===== src/rtl/fetch_unit.sv =====
// rtl/fetch_unit.sv - instruction fetch sequencer and program counter ahead of the memory block
// Optional FETCH_SKIP_IMM_EN: skip the immediate read when the opcode's IMM_FLAG_BIT is clear.
module fetch_unit #(
   parameter int                  PC_WIDTH     = 16,
   parameter logic [PC_WIDTH-1:0] RESET_VECTOR = '0,
   parameter int                  IMM_FLAG_BIT = 7
) (
   input  logic                i_clk,
   input  logic                i_nrst,
   output logic [PC_WIDTH-1:0] o_address,
   output logic                o_addressEn,
   output logic                o_readDataSelect,
   output logic                o_immediateSelect,
   output logic                o_outEnable,
   input  logic [15:0]         i_readData,
   output logic                o_valid,
   input  logic                i_ready,
   output logic [7:0]          o_opcode,
   output logic [7:0]          o_immediate,
   output logic [PC_WIDTH-1:0] o_pc,
   input  logic                i_jumpEn,
   input  logic [PC_WIDTH-1:0] i_jumpAddr,
   input  logic                i_busReq,
   output logic                o_busGrant,
   input  logic                i_halt
);

   typedef enum logic [2:0] {
      S_ADDR  = 3'd0,
      S_OP    = 3'd1,
      S_IMM   = 3'd2,
      S_ISSUE = 3'd3,
      S_HALT  = 3'd4
   } state_t;

   state_t              state_q, state_d;
   logic [PC_WIDTH-1:0] pc_q, pc_d;
   logic [7:0]          opcode_q, opcode_d;
   logic [7:0]          imm_q, imm_d;
   logic                addr_en, read_sel, imm_sel, out_en, valid;
   logic                unused_read_hi;

   assign unused_read_hi = ^i_readData[15:8];

   always_ff @(posedge i_clk or negedge i_nrst) begin
      if (!i_nrst) begin
         state_q  <= S_ADDR;
         pc_q     <= RESET_VECTOR;
         opcode_q <= 8'h00;
         imm_q    <= 8'h00;
      end else begin
         state_q  <= state_d;
         pc_q     <= pc_d;
         opcode_q <= opcode_d;
         imm_q    <= imm_d;
      end
   end

   always_comb begin
      state_d  = state_q;
      pc_d     = pc_q;
      opcode_d = opcode_q;
      imm_d    = imm_q;
      addr_en  = 1'b0;
      read_sel = 1'b0;
      imm_sel  = 1'b0;
      out_en   = 1'b0;
      valid    = 1'b0;
      case (state_q)
         S_ADDR: begin
            addr_en  = 1'b1;
            read_sel = 1'b1;
            state_d  = i_halt ? S_HALT : S_OP;
         end
         S_OP: begin
            out_en   = 1'b1;
            read_sel = 1'b1;
            opcode_d = i_readData[7:0];
            state_d  = S_IMM;
`ifdef FETCH_SKIP_IMM_EN
            if (!i_readData[IMM_FLAG_BIT]) begin
               imm_d   = 8'h00;
               state_d = S_ISSUE;
            end
`endif
         end
         S_IMM: begin
            out_en   = 1'b1;
            read_sel = 1'b1;
            imm_sel  = 1'b1;
            imm_d    = i_readData[7:0];
            state_d  = S_ISSUE;
         end
         S_ISSUE: begin
            valid = 1'b1;
            // jump target is only honoured on the accepting cycle
            if (i_ready) begin
               pc_d    = i_jumpEn ? i_jumpAddr : pc_q + {{(PC_WIDTH-1){1'b0}}, 1'b1};
               state_d = S_ADDR;
            end
         end
         S_HALT: begin
            if (!i_halt) state_d = S_ADDR;
         end
         default: state_d = S_ADDR;
      endcase
   end

   // ADDR is the reset state, so its strobes are masked while reset is held
   assign o_addressEn       = addr_en & i_nrst;
   assign o_readDataSelect  = read_sel & i_nrst;
   assign o_immediateSelect = imm_sel;
   assign o_outEnable       = out_en;
   assign o_valid           = valid;
   assign o_address         = pc_q;
   assign o_pc              = pc_q;
   assign o_opcode          = opcode_q;
   assign o_immediate       = imm_q;
   assign o_busGrant        = i_busReq & ((state_q == S_ISSUE) || (state_q == S_HALT));

endmodule


===== config.mk =====
export PLATFORM = asap7
export DESIGN_NAME = fetch_unit
export DESIGN_NICKNAME = d
export VERILOG_FILES = /design/src/rtl/fetch_unit.sv
export SDC_FILE = /design/constraint.sdc
export NUM_CORES = 1
export LEC_CHECK = 0
export BUFFER_PORTS_ARGS = -buffer_cell BUFx4_ASAP7_75t_R
export CORE_UTILIZATION = 54
export CORNER = TC
export CTS_CLUSTER_SIZE = 8
export DETAILED_ROUTE_END_ITERATION = 7
export PLACE_DENSITY = 0.91
export SYNTH_ARGS = -nofsm -noshare
export SYNTH_HDL_FRONTEND = slang
export SYNTH_SLANG_ARGS = --single-unit

===== constraint.sdc =====
# times in ps, capacitances in fF
create_clock -name i_clk -period 790 [get_ports i_clk]
set_input_delay 237 -clock i_clk [delete_from_list [all_inputs] [get_ports i_clk]]
set_output_delay 237 -clock i_clk [all_outputs]
set_load 5 [all_outputs]

==> results.md, run 1 <==
- The transition time of the tightest slew-check pin is 177 ps.
- The diode insertion count for antenna repair is 0.
- The largest clock skew in the final design is ~5.6 ps.
- The cell depth of the worst setup path is 3.
- The x dimension of the die is 9.53 um.
- Grouping stages by cell kind, the critical path spends the most delay in buffers and inverters.
- The class of the tightest hold or removal check is flop to flop.
- The number of buffers between clock root and the deepest sink is 2.
- By area the synthesized netlist is led by DFFASRHQNx1_ASAP7_75t_R (43%), AO21x1_ASAP7_75t_R (8.0%), NOR2x1_ASAP7_75t_R (6.3%).
- The first-pass GRT wire length is 1070 um.
- Setup repair after global routing left no endpoint under its margin.
- The number of buffers added for setup after CTS is 0.
- OpenSTA, run right after detailed placement, puts the worst setup slack at 191 ps.
- After legalization and detailed placement, the total HPWL measured around 500 um.
- After technology mapping, the gate count stands at 240.
- Global routing used under 10% of the available tracks across all layers.
- Ranked by instance count, the synthesized netlist is headed by INVx1_ASAP7_75t_R (42), DFFASRHQNx1_ASAP7_75t_R (35), AO21x1_ASAP7_75t_R (28).
- The final critical path takes up about three quarters of the cycle.
- The clock tree from TritonCTS is done.
- The area occupied by multi-input gates is around 13 um2.
- Buffers inserted during clock tree synthesis total 5.
- In the routed design, unresolved DRC markers number 0.
- The non-filler instance count after layout is 390.
- The number of buffers inserted for hold repair after clock tree synthesis is 0.
- The most common cell in the netlist is INVx1_ASAP7_75t_R.
- In the post-route analysis, the smallest setup slack over all paths is 190 ps.
- Counting stages on the worst path, the most repeated cell is BUFx4_ASAP7_75t_R.
- The proportion of synthesized flip-flops having asynchronous set or reset is 100%.
- The synthesized design spends more area on one cell type than any other, namely DFFASRHQNx1_ASAP7_75t_R.
- Across the whole layout, storage elements account for about 13 um2.
- The utilization after layout is 74.0%.
- Entering global routing, the biggest net connects 38 pins.
- Once the floorplan was initialized, standard cells occupied around 56% of the core.
- The number of vias per cell is 6.35.
- Dividing total power by cell area gives a power density of 9170 mW/mm2.
- The worst hold slack is 59.8 ps.
- The critical path goes through BUFx4 -> AND4x1 -> BUFx4.
- Averaged over all synthesized cells, the footprint is 0.128 um2.
- The routed wire length is 656 um.
- The count of buffers added on input and output ports is 83.
- The total overflow left after global routing is 0.
- The tree is rooted in a BUFx2_ASAP7_75t_R.
- Dividing the detail-routed wire length by the instance count gives 1.68 um.
- The start-to-end type of the worst setup path is primary input to output port.
- The setup slack of the worst register-to-register path is 492 ps.
- The run finished with clean final reports.
- Static timing analysis puts the maximum clock frequency at between 1500 and 2000 MHz.
- The final cell area excluding filler cells is 40.5 um2.
- Fill cells in the final layout number 275.
- The count of buffering cells on the critical path with inverters included is 2.
- For this run, the register share of the synthesized area comes to between 40 and 50%.
- The number of placed instances, taps included, is 382.
- The top cell type's share of synthesized area is 43.3%.
- Measured against its own limit, the worst slew margin works out to 44.7%.
- The total area inside the core boundary comes to 54.7 um2.
- Max-cap violations in this run came to 0.
- The routed layout has 2477 vias.
- The critical path endpoint category is an output port.
- After synthesis, the netlist uses 30 different library cells.
- The clock period could shrink to 600 ps.
- The final number of hold-violating endpoints is 0.
- Setup violations remaining at the end of the flow were counted as 0.
- Across the VDD grid, the largest voltage drop is 1540 uV.
- The count of nets left with antenna violations after detail routing is 0.
- Routability-driven placement finished with a final weighted congestion of 0.555.
- The CTS H-tree depth is 2.
- For the worst-skew pair, the clock arrives at the later sink with an insertion delay of 54 ps.
- The data required time at the worst endpoint is roughly 550 ps.
- Following the worst setup path forward leads to its endpoint at o_addressEn.
- The largest individual stage delay along the critical path comes from the cell BUFx4_ASAP7_75t_R.
- The critical path startpoint category is a primary input.
- The arrival time at the worst endpoint is 363 ps.
- The leakage power figure is 29.1 nW.
- The number of detailed-routing iterations run before antenna repair is 3.
- The synthesized netlist occupies a cell area of roughly 31 um2.
- The longest individual stage delay on the worst path is 48 ps.
- For the worst flop-to-flop path, the logic depth is 4.
- The floorplan step defined a die boundary enclosing 90.9 um2.
- The clock net in this run drives a total of 35 sinks.
- The clock slew seen by the registers of the worst setup and hold paths is between 30 and 40 ps.
- In this run, post-CTS repair resized a total of 0 instances.
- After layout, the design draws a total of roughly 0.37 mW.
- The synthesis-to-layout area growth is 32.2%.
- The worst register-to-register path ends at o_address[15].
- The count of warnings emitted by yosys is 1.
- The startpoint identified for the worst register-to-register timing path is o_address[0].
- The total negative setup slack is 0 ps.
- The number of synthesized register bits is 35.
- The prevailing post-synth register cell is DFFASRHQNx1_ASAP7_75t_R.
- The count of final max-slew check failures is 0.
- The startpoint of the worst setup timing path is i_nrst.
- For this run, the post-layout net count is 373.
- The detailed router's first-iteration violation count is 64.
- The layout cell share with drive strength beyond 1 is 36.0%.
- Row generation in the floorplan step produced 27 rows.
- The via count of the first global-routing pass was between 2000 and 2500.
- The die span in y is 9.53 um.
- The maximum fanout count along the critical path is 37.
- The number of ports placed on the die boundary is between 90 and 100.
- The cell area after placement is 39.9 um2.
sequential cells by signal (all words and copies together), names as in the netlist:
name and count:
o_address 16, o_immediate 8, o_opcode 8, state_q 3
final cells by class:
| cell class | count | area share, % |
|---|---|---|
| Sequential cell | 35 | 32.8 |
| Multi-Input combinational cell | 133 | 32.6 |
| Timing Repair Buffer | 83 | 20.9 |
| Inverter | 42 | 4.54 |
| Tap cell | 54 | 3.89 |
| Tie cell | 35 | 3.78 |
| Clock buffer | 5 | 0.900 |
| Clock inverter | 3 | 0.576 |
kinds of logic after synthesis:
kind of cell	after synthesis	synth area share, %
AND/OR/NAND/NOR	66	20.0
buffers and inverters	71	13.4
AO/OA/AOI/OAI	67	23.2
other	1	0.143
flip-flops	35	43.3
worst register-to-register path, delay by kind of cell (launching register included):
family / cells / stage delay, ps
AND/OR/NAND/NOR: 4 / 215
flip-flops: 1 / 82
power by group:
group | switching [mW] | total [mW] | internal [mW]
clock | 0.0189 | 0.0270 | 0.00810
combinational | 0.130 | 0.232 | 0.102
sequential | 0.0262 | 0.112 | 0.0859
total | 0.175 | 0.371 | 0.196
worst min path at each step:
stage | from | to | slack [ps] | depth (start not counted)
3_5_place_dp | o_address[6] | o_address[6] | 61 | 1
2_1_floorplan | o_address[6] | o_address[6] | 58 | 1
6_report | o_address[6] | o_address[6] | 60 | 1
4_1_cts | o_address[6] | o_address[6] | 59 | 1
5_1_grt | o_address[6] | o_address[6] | 63 | 1
3_3_place_gp | o_address[6] | o_address[6] | 61 | 1
layer usage:
metal,wire length [um],track usage (%),up-vias
M7,0,0,-
M3,312,18.2,206
M1,-,-,947
M2,206,19.0,1281
M5,34,3.36,0
M6,0,0,0
M4,102,4.78,43
placed cells by master (no fill, tap or decap), drive strengths merged:
cell type,instances
AND4,1
NAND3,1
AO22,2
OA22,2
OAI22,2
NOR2,22
INV,45
OA211,2
AND2,6
OR3,8
AO21,28
OR2,5
DFFASRHQN,35
OA31,1
OR4,8
TIEHI,35
NAND2,2
AOI22,1
OA21,12
AND3,9
OR5,4
OAI21,3
BUF,88
AO32,10
AOI21,4
Note: power is estimated with default switching activity, not from simulation.
==> run 2: changes to the inputs <==
Settings changed: CORE_UTILIZATION 54 to 46, PLACE_DENSITY 0.91 to 0.83.
Clock period 790 ps to 535 ps, I/O delays scaled along.
==> run 2 against run 1 <==
Compared with the run above:
- count of clock-buffer cells in the layout increased by 3
- wire length increased by 2.1%
- utilization decreased by 9.3 points
- clock skew decreased by 0.64 ps
- via count about the same
- sequential cell count unchanged
- final cell count increased by 1.8%
- sequential share of layout area decreased by 0.45 points
- critical path depth increased by 2
- non-clock buffer count increased by 3
- total power increased by 51%
==> results.md, run 2 (synthesis results as in run 1) <==
- The non-filler instance count after layout is 397 (was 390).
- The first-pass GRT wire length is 1070 um (unchanged).
- The row count was 29 (was 27).
- The final number of hold-violating endpoints was 0 (unchanged).
- The layout cell share with drive strength beyond 1 is 36.6% (was 36.0%).
- The most common library cell in the layout ignoring fill and taps was BUFx4_ASAP7_75t_R (unchanged).
- The estimated wirelength of the detail-placed design is 520 um (was 499 um).
- The maximum fanout count along the critical path is 17 (was 37).
- The class of the tightest hold or removal check is flop to flop (unchanged).
- The wire length per cell came to 1.69 um (was 1.68 um).
- The initial standard-cell utilization of the core is 48.3% (was 56.0%).
- The maximum VDD drop came to 2560 uV (was 1540 uV).
- The clock tree from TritonCTS is done (unchanged).
- The count of buffering cells on the critical path with inverters included is 3 (was 2).
- The diode insertion count for antenna repair was 0 (unchanged).
- The data required time at the worst endpoint is 375 ps (was 553 ps).
- The number of buffers added for setup after CTS is 0 (unchanged).
- The flip-flop count of the largest register, all copies and words added came to 16 (unchanged).
- The count of instances resized after the clock tree is built is 0 (unchanged).
- The achievable clock frequency is 2240 MHz.
- The power density relative to cell area is 13600 mW/mm2 (was 9170 mW/mm2).
- The critical path startpoint category is a flop (was primary input).
- The detailed router's first-iteration violation count is 92 (was 64).
- The CTS H-tree depth is 2 (unchanged).
- The number of ports placed on the die boundary is 92 (unchanged).
- The final routed DRC violation total is 0 (unchanged).
- The via count of the first global-routing pass is 2398 (was 2390).
- The critical path endpoint category was an output port (unchanged).
- The count of nets left with antenna violations after detail routing is 0 (unchanged).
- The cell area after placement came to 40.3 um2 (was 39.9 um2).
- The cell count of the worst hold path is 1 (unchanged).
- The number of clock buffers inserted by TritonCTS was 5 (unchanged).
- The final-report setup violation count is 0 (unchanged).
- Dividing the final minimum period by the clock period gives approximately 84%.
- The number of vias per cell was 6.24 (was 6.35).
- The overall via count from detail_route is 2479 (was 2477).
- The longest individual stage delay on the worst path came to 87 ps (was 48 ps).
- The post-layout net count is 376 (was 373).
- The die span in y is 10.2 um (was 9.53 um).
- The worst slew slack as a fraction of its limit was 43.8% (was 44.7%).
- The final cell area excluding filler cells is 41.1 um2 (was 40.5 um2).
- The area occupied by multi-input gates came to 13.2 um2 (unchanged).
- The minimum period implied by the final worst setup slack is 447 ps.
- The clock slew seen by the registers of the worst setup and hold paths came to 31 ps (was 34 ps).
- The count of final max-slew check failures is 0 (unchanged).
- The total negative setup slack is 0 ps (unchanged).
- The start-to-end type of the worst setup path is flop to output port (was primary input to output port).
- The cell count after placement is 389 (was 382).
- The worst path setup slack after routing is 88.1 ps (was 190 ps).
- The weighted congestion at the end of routability-driven global placement is 0.569 (was 0.555).
- Outcome: complete, no violations (unchanged).
- The latest clock arrival within the worst-skew pair is 52 ps (was 54 ps).
- The overall overflow remaining after global route came to 0 (unchanged).
- Commonest cells after routing, fill and taps aside: BUFx4_ASAP7_75t_R (83), INVx1_ASAP7_75t_R (42), DFFASRHQNx1_ASAP7_75t_R (35), TIEHIx1_ASAP7_75t_R (35), AO21x1_ASAP7_75t_R (28) (unchanged).
- The core area is 63.4 um2 (was 54.7 um2).
- The total of fill cells in the finished design is 358 (was 275).
- The cell depth of the worst flop-to-flop path is 4 (unchanged).
- The M4 wire length was 101 um (was 102 um).
- The gate family responsible for the most delay along the worst path is buffers and inverters (unchanged).
- The maximum number of pins on one net before global-route repair is 35 (was 38).
- Ordered list of cells on the worst path: INVx1 -> AND3x1 -> BUFx3 -> OR2x2 -> BUFx4 (was BUFx4 -> AND4x1 -> BUFx4).
- The number of clock sinks is 35 (unchanged).
- The post-layout total power was 0.560 mW (was 0.371 mW).
- The number of buffers inserted for hold repair after clock tree synthesis is 0 (unchanged).
- The total global-route track usage is 8.17% (was 9.24%).
- The transition time of the tightest slew-check pin is 180 ps (was 177 ps).
- The worst slack at placement is 127 ps (was 191 ps).
- The total die area is 103 um2 (was 90.9 um2).
- The routed wire length is 670 um (was 656 um).
- The number of detailed-routing iterations run before antenna repair is 3 (unchanged).
- The cell depth of the worst setup path was 5 (was 3).
- Setup repair after global routing missed its margin: false (unchanged).
- The number of max-capacitance violations reported is 0 (unchanged).
- The number of buffers between clock root and the deepest sink is 2 (unchanged).
- The M3 wire length is 323 um (was 312 um).
- The number of I/O port buffers is 83 (unchanged).
- The synthesis-to-layout area growth is 34.0% (was 32.2%).
- The largest clock skew in the final design is 4.99 ps (was 5.62 ps).
- The leakage power figure is 29.7 nW (was 29.1 nW).
- The x dimension of the die is 10.2 um (was 9.53 um).
- The arrival time at the worst endpoint is 286 ps (was 363 ps).
- The master cell of the clock root buffer is BUFx2_ASAP7_75t_R (unchanged).
- The wire length on M2 is 218 um (was 206 um).
- The sequential cell area in the final layout came to 13.3 um2 (unchanged).
- The cell at the slowest stage of the critical path is DFFASRHQNx1_ASAP7_75t_R (was BUFx4_ASAP7_75t_R).
[run 2: worst paths after layout]
kind	from	end	slack, ps
worst max-delay path	state_q[0]	o_outEnable	88
worst min-delay path	o_address[6]	o_address[6]	62
worst max register to register	o_address[0]	o_address[15]	241
worst min register to register	o_address[6]	o_address[6]	62
max in group asynchronous	i_nrst	o_address[8]	362
min in group asynchronous	i_nrst	state_q[2]	99
[run 2: metrics by stage]
step                      utilization, %  hold slack (ps)
final                               64.8             61.7
after global routing                64.8             63.9
after CTS                           64.8             61.4
after detailed placement            63.5             62.6
after global placement              63.5             60.5
after floorplan                        -             58.3
[run 2: where the power goes]
group / leakage [nW] / total (mW) / internal (mW) / switching [mW]
logic: 22.9 / 0.345 / 0.153 / 0.192
registers: 5.97 / 0.167 / 0.127 / 0.0399
clock network: 0.887 / 0.0482 / 0.0238 / 0.0244
total: 29.7 / 0.560 / 0.304 / 0.257
[run 2: worst reg2reg max path: cells and delay by family, from the launching register on]
kind             cells  stage delay, ps
flip-flops           1              79
AND/OR/NAND/NOR      4             214
[run 2: area by class of cell]
cell class	count	share of cell area, %
clock buffer	8	1.92
inverter	42	4.47
multi-input combinational	133	32.2
sequential	35	32.3
tap	58	4.12
tie	35	3.73
timing repair buffer	86	21.3
[run 2: per-layer routing]
metal | track usage (%) | share of wire (%)
M7 | 0 | 0
M2 | 15.9 | 33
M3 | 16.7 | 48
M6 | 0 | 0
M5 | 2.69 | 3.9
M4 | 4.75 | 15
==> run 3: changes to the inputs <==
Settings changed: ABC_AREA set to 1, CORE_UTILIZATION 46 to 47.
Clock period 535 ps to 388 ps, I/O delays scaled along.
==> run 3 against run 2 <==
Compared with the run above:
- combinational power up 54%
- setup slack got worse by 68 ps
- die area up 5.4%
- final area is 8.0% higher
- clock skew up 0.82 ps
- wire length increased by 1.6%
- utilization is 0.66 points higher
- global-route usage fell by 0.23 points
- hold slack lost 7.9 ps
- critical path depth down 2
- sequential cell count unchanged
- critical endpoint unchanged
- highest routed layer unchanged
==> results.md, run 3 <==
- Outcome: complete, no violations (unchanged).
- The post-layout net count is 409 (was 376).
- The proportion of synthesized flip-flops having asynchronous set or reset is 100% (unchanged).
- The maximum VDD drop was 3300 uV (was 2560 uV).
- The largest clock skew in the final design came to 5.80 ps (was 4.99 ps).
- The final routed DRC violation total is 0 (unchanged).
- The cell depth of the worst flop-to-flop path is 5 (was 4).
- The routed wire length is 681 um (was 670 um).
- The CTS H-tree depth is 2 (unchanged).
- The number of buffers added for setup after CTS is 0 (unchanged).
- The cell count after placement is 421 (was 389).
- The utilization after layout is 65.4% (was 64.8%).
- The count of final max-slew check failures came to 0 (unchanged).
- Of the available clock period, the critical path in the final layout requires 94.8%.
- The flip-flop count of the largest register, all copies and words added was 16 (unchanged).
- The cell accounting for the most synthesized area is DFFASRHQNx1_ASAP7_75t_R (unchanged).
- The number of clock buffers inserted by TritonCTS came to 5 (unchanged).
- The estimated wirelength of the detail-placed design is 535 um (was 520 um).
- The post-layout total power is 0.832 mW (was 0.560 mW).
- The number of ports placed on the die boundary is 92 (unchanged).
- The synthesized netlist cell count is 265 (was 240).
- The weighted congestion at the end of routability-driven global placement came to 0.551 (was 0.569).
- The diode insertion count for antenna repair is 0 (unchanged).
- The total die area came to 109 um2 (was 103 um2).
- The data required time at the worst endpoint is 272 ps (was 375 ps).
- The initial standard-cell utilization of the core is 49.3% (was 48.3%).
- The prevailing post-synth register cell is DFFASRHQNx1_ASAP7_75t_R (unchanged).
- The wire length per cell is 1.58 um (was 1.69 um).
- The cell area after synthesis is 33.4 um2 (was 30.6 um2).
- The number of buffers between clock root and the deepest sink was 2 (unchanged).
- The count of nets left with antenna violations after detail routing was 0 (unchanged).
- The number of max-capacitance violations reported is 0 (unchanged).
- The overall via count from detail_route is 2560 (was 2479).
- The via count of the first global-routing pass is 2574 (was 2398).
- The start-to-end type of the worst setup path is flop to output port (unchanged).
- The maximum fanout count along the critical path is 9 (was 17).
- The transition time of the tightest slew-check pin is 102 ps (was 180 ps).
- The master cell of the clock root buffer was BUFx2_ASAP7_75t_R (unchanged).
- The class of the tightest hold or removal check is primary input to async pin (was flop to flop).
- The first-pass GRT wire length is 1130 um (was 1070 um).
- Setup repair after global routing missed its margin: false (unchanged).
- The clock slew seen by the registers of the worst setup and hold paths is 35 ps (was 31 ps).
- The core area is 67.8 um2 (was 63.4 um2).
- The register area share after synthesis is 39.7% (was 43.3%).
- The synthesis-to-layout area growth came to 32.6% (was 34.0%).
- Top post-synthesis cells by count: INVx1_ASAP7_75t_R (43), DFFASRHQNx1_ASAP7_75t_R (35), NOR2x1_ASAP7_75t_R (33) (was INVx1_ASAP7_75t_R (42), DFFASRHQNx1_ASAP7_75t_R (35), AO21x1_ASAP7_75t_R (28)).
- The layout cell share with drive strength beyond 1 is 32.5% (was 36.6%).
- The worst hold slack came to 53.8 ps (was 61.7 ps).
- The detailed router's first-iteration violation count is 16 (was 92).
- The number of buffers inserted for hold repair after clock tree synthesis came to 0 (unchanged).
- Commonest cells after routing, fill and taps aside: BUFx4_ASAP7_75t_R (83), INVx1_ASAP7_75t_R (43), DFFASRHQNx1_ASAP7_75t_R (35), TIEHIx1_ASAP7_75t_R (35), NOR2x1_ASAP7_75t_R (33) (was BUFx4_ASAP7_75t_R (83), INVx1_ASAP7_75t_R (42), DFFASRHQNx1_ASAP7_75t_R (35), TIEHIx1_ASAP7_75t_R (35), AO21x1_ASAP7_75t_R (28)).
- The latest clock arrival within the worst-skew pair is 54 ps (was 52 ps).
- The top cell type's share of synthesized area is 39.7% (was 43.3%).
- The clock tree from TritonCTS is done (unchanged).
- The overall overflow remaining after global route came to 0 (unchanged).
- The die span in y was 10.4 um (was 10.2 um).
- The leakage power figure is 32.0 nW (was 29.7 nW).
- The count of instances resized after the clock tree is built is 0 (unchanged).
- The critical path endpoint category is an output port (unchanged).
- Timing would allow up to roughly 2700 MHz.
- The most common library cell in the layout ignoring fill and taps is BUFx4_ASAP7_75t_R (unchanged).
- The count of warnings emitted by yosys is 1 (unchanged).
- The row count is 30 (was 29).
- The most common cell in the netlist was INVx1_ASAP7_75t_R (unchanged).
- The setup slack of the worst register-to-register path is 98 ps (was 241 ps).
- The non-filler instance count after layout came to 432 (was 397).
- Cell types occupying the most area after synthesis: DFFASRHQNx1_ASAP7_75t_R (40%), NOR2x1_ASAP7_75t_R (8.6%), OAI21x1_ASAP7_75t_R (6.6%) (was DFFASRHQNx1_ASAP7_75t_R (43%), AO21x1_ASAP7_75t_R (8.0%), NOR2x1_ASAP7_75t_R (6.3%)).
- The final-report setup violation count is 0 (unchanged).
- Counting I/O delays and the setup requirement, the final critical path takes around 370 ps.
- The number of synthesized register bits is 35 (unchanged).
- The maximum number of pins on one net before global-route repair was 34 (was 35).
- The number of clock sinks is 35 (unchanged).
- The worst slew slack as a fraction of its limit is 68.1% (was 43.8%).
- The arrival time at the worst endpoint is 252 ps (was 286 ps).
- The total global-route track usage is 7.94% (was 8.17%).
- The number of vias per cell was 5.93 (was 6.24).
- The number of library cell types mapped by synthesis came to 28 (was 30).
- The number of detailed-routing iterations run before antenna repair is 3 (unchanged).
- The final number of hold-violating endpoints is 0 (unchanged).
- The x dimension of the die is 10.4 um (was 10.2 um).
- The total negative setup slack is 0 ps (unchanged).
- The power density relative to cell area came to 18800 mW/mm2 (was 13600 mW/mm2).
- The number of I/O port buffers was 83 (unchanged).
- The average instance area after synthesis is 0.126 um2 (was 0.128 um2).
- The critical path startpoint category was a flop (unchanged).
run 3: cell types whose count changed after synthesis, sizes merged, moves of 4 or more:
| cell | before | now |
|---|---|---|
| AO32 | 10 | 2 |
| AOI21 | 4 | 10 |
| NAND3 | 1 | 5 |
| OA21 | 12 | 8 |
| NAND2 | 2 | 25 |
| OR3 | 8 | 0 |
| OR4 | 8 | 1 |
| OR2 | 5 | 1 |
| OR5 | 4 | 0 |
| NOR2 | 22 | 33 |
| OAI21 | 3 | 19 |
run 3: worst paths after layout:
check,from,to
max,state_q[2],o_outEnable
min,i_nrst,state_q[2]
max reg2reg,state_q[2],o_address[1]
min reg2reg,o_address[3],o_address[3]
max in group asynchronous,i_nrst,o_opcode[3]
min in group i_clk,o_address[3],o_address[3]
run 3: per-layer routing:
metal | up-vias | part of all wire, % | wire length [um] | global-route usage, %
M1 | 1004 | - | - | -
M2 | 1366 | 33 | 222 | 15.3
M3 | 148 | 49 | 333 | 16.0
M4 | 42 | 13 | 88 | 4.07
M5 | 0 | 5.4 | 37 | 3.54
M6 | 0 | 0 | 0 | 0
M7 | - | 0 | 0 | 0
run 3: stage by stage:
step,cell area [um2],setup WS [ps]
5_1_grt,44.4,8.74
3_5_place_dp,43.4,55.3
6_report,44.4,20.0
3_3_place_gp,43.4,55.0
2_1_floorplan,34.9,81.7
4_1_cts,44.1,6.11
run 3: cell families (layout without fill, tap and decap cells):
logic type             after synthesis  count (layout)  share of synthesized area [%]
and+or+nand+nor                     88              88                           24.8
buffers and inverters               70             143                           12.6
DFF                                 35              35                           39.7
other                                1              35                          0.131
AOI/OAI and AO/OA                   71              71                           22.8
run 3: final cells by class:
class | count | area, um2
Fill cell | 392 | 23.4
Multi-Input combinational cell | 159 | 15.9
Sequential cell | 35 | 13.3
Timing Repair Buffer | 91 | 9.17
Inverter | 44 | 1.98
Tap cell | 60 | 1.75
Tie cell | 35 | 1.53
Clock buffer | 7 | 0.642
Clock inverter | 1 | 0.0875
run 3: power breakdown:
| group | total [mW] | internal, mW | switching [mW] |
|---|---|---|---|
| sequential | 0.234 | 0.177 | 0.0564 |
| combinational | 0.533 | 0.224 | 0.309 |
| clock | 0.0654 | 0.0276 | 0.0378 |
run 3: worst max-delay path, cell delays in order, from the launching register on:
cell                     delay (ps)
DFFASRHQNx1_ASAP7_75t_R          90
AND2x2_ASAP7_75t_R               47
AO21x1_ASAP7_75t_R               29
BUFx4_ASAP7_75t_R                32
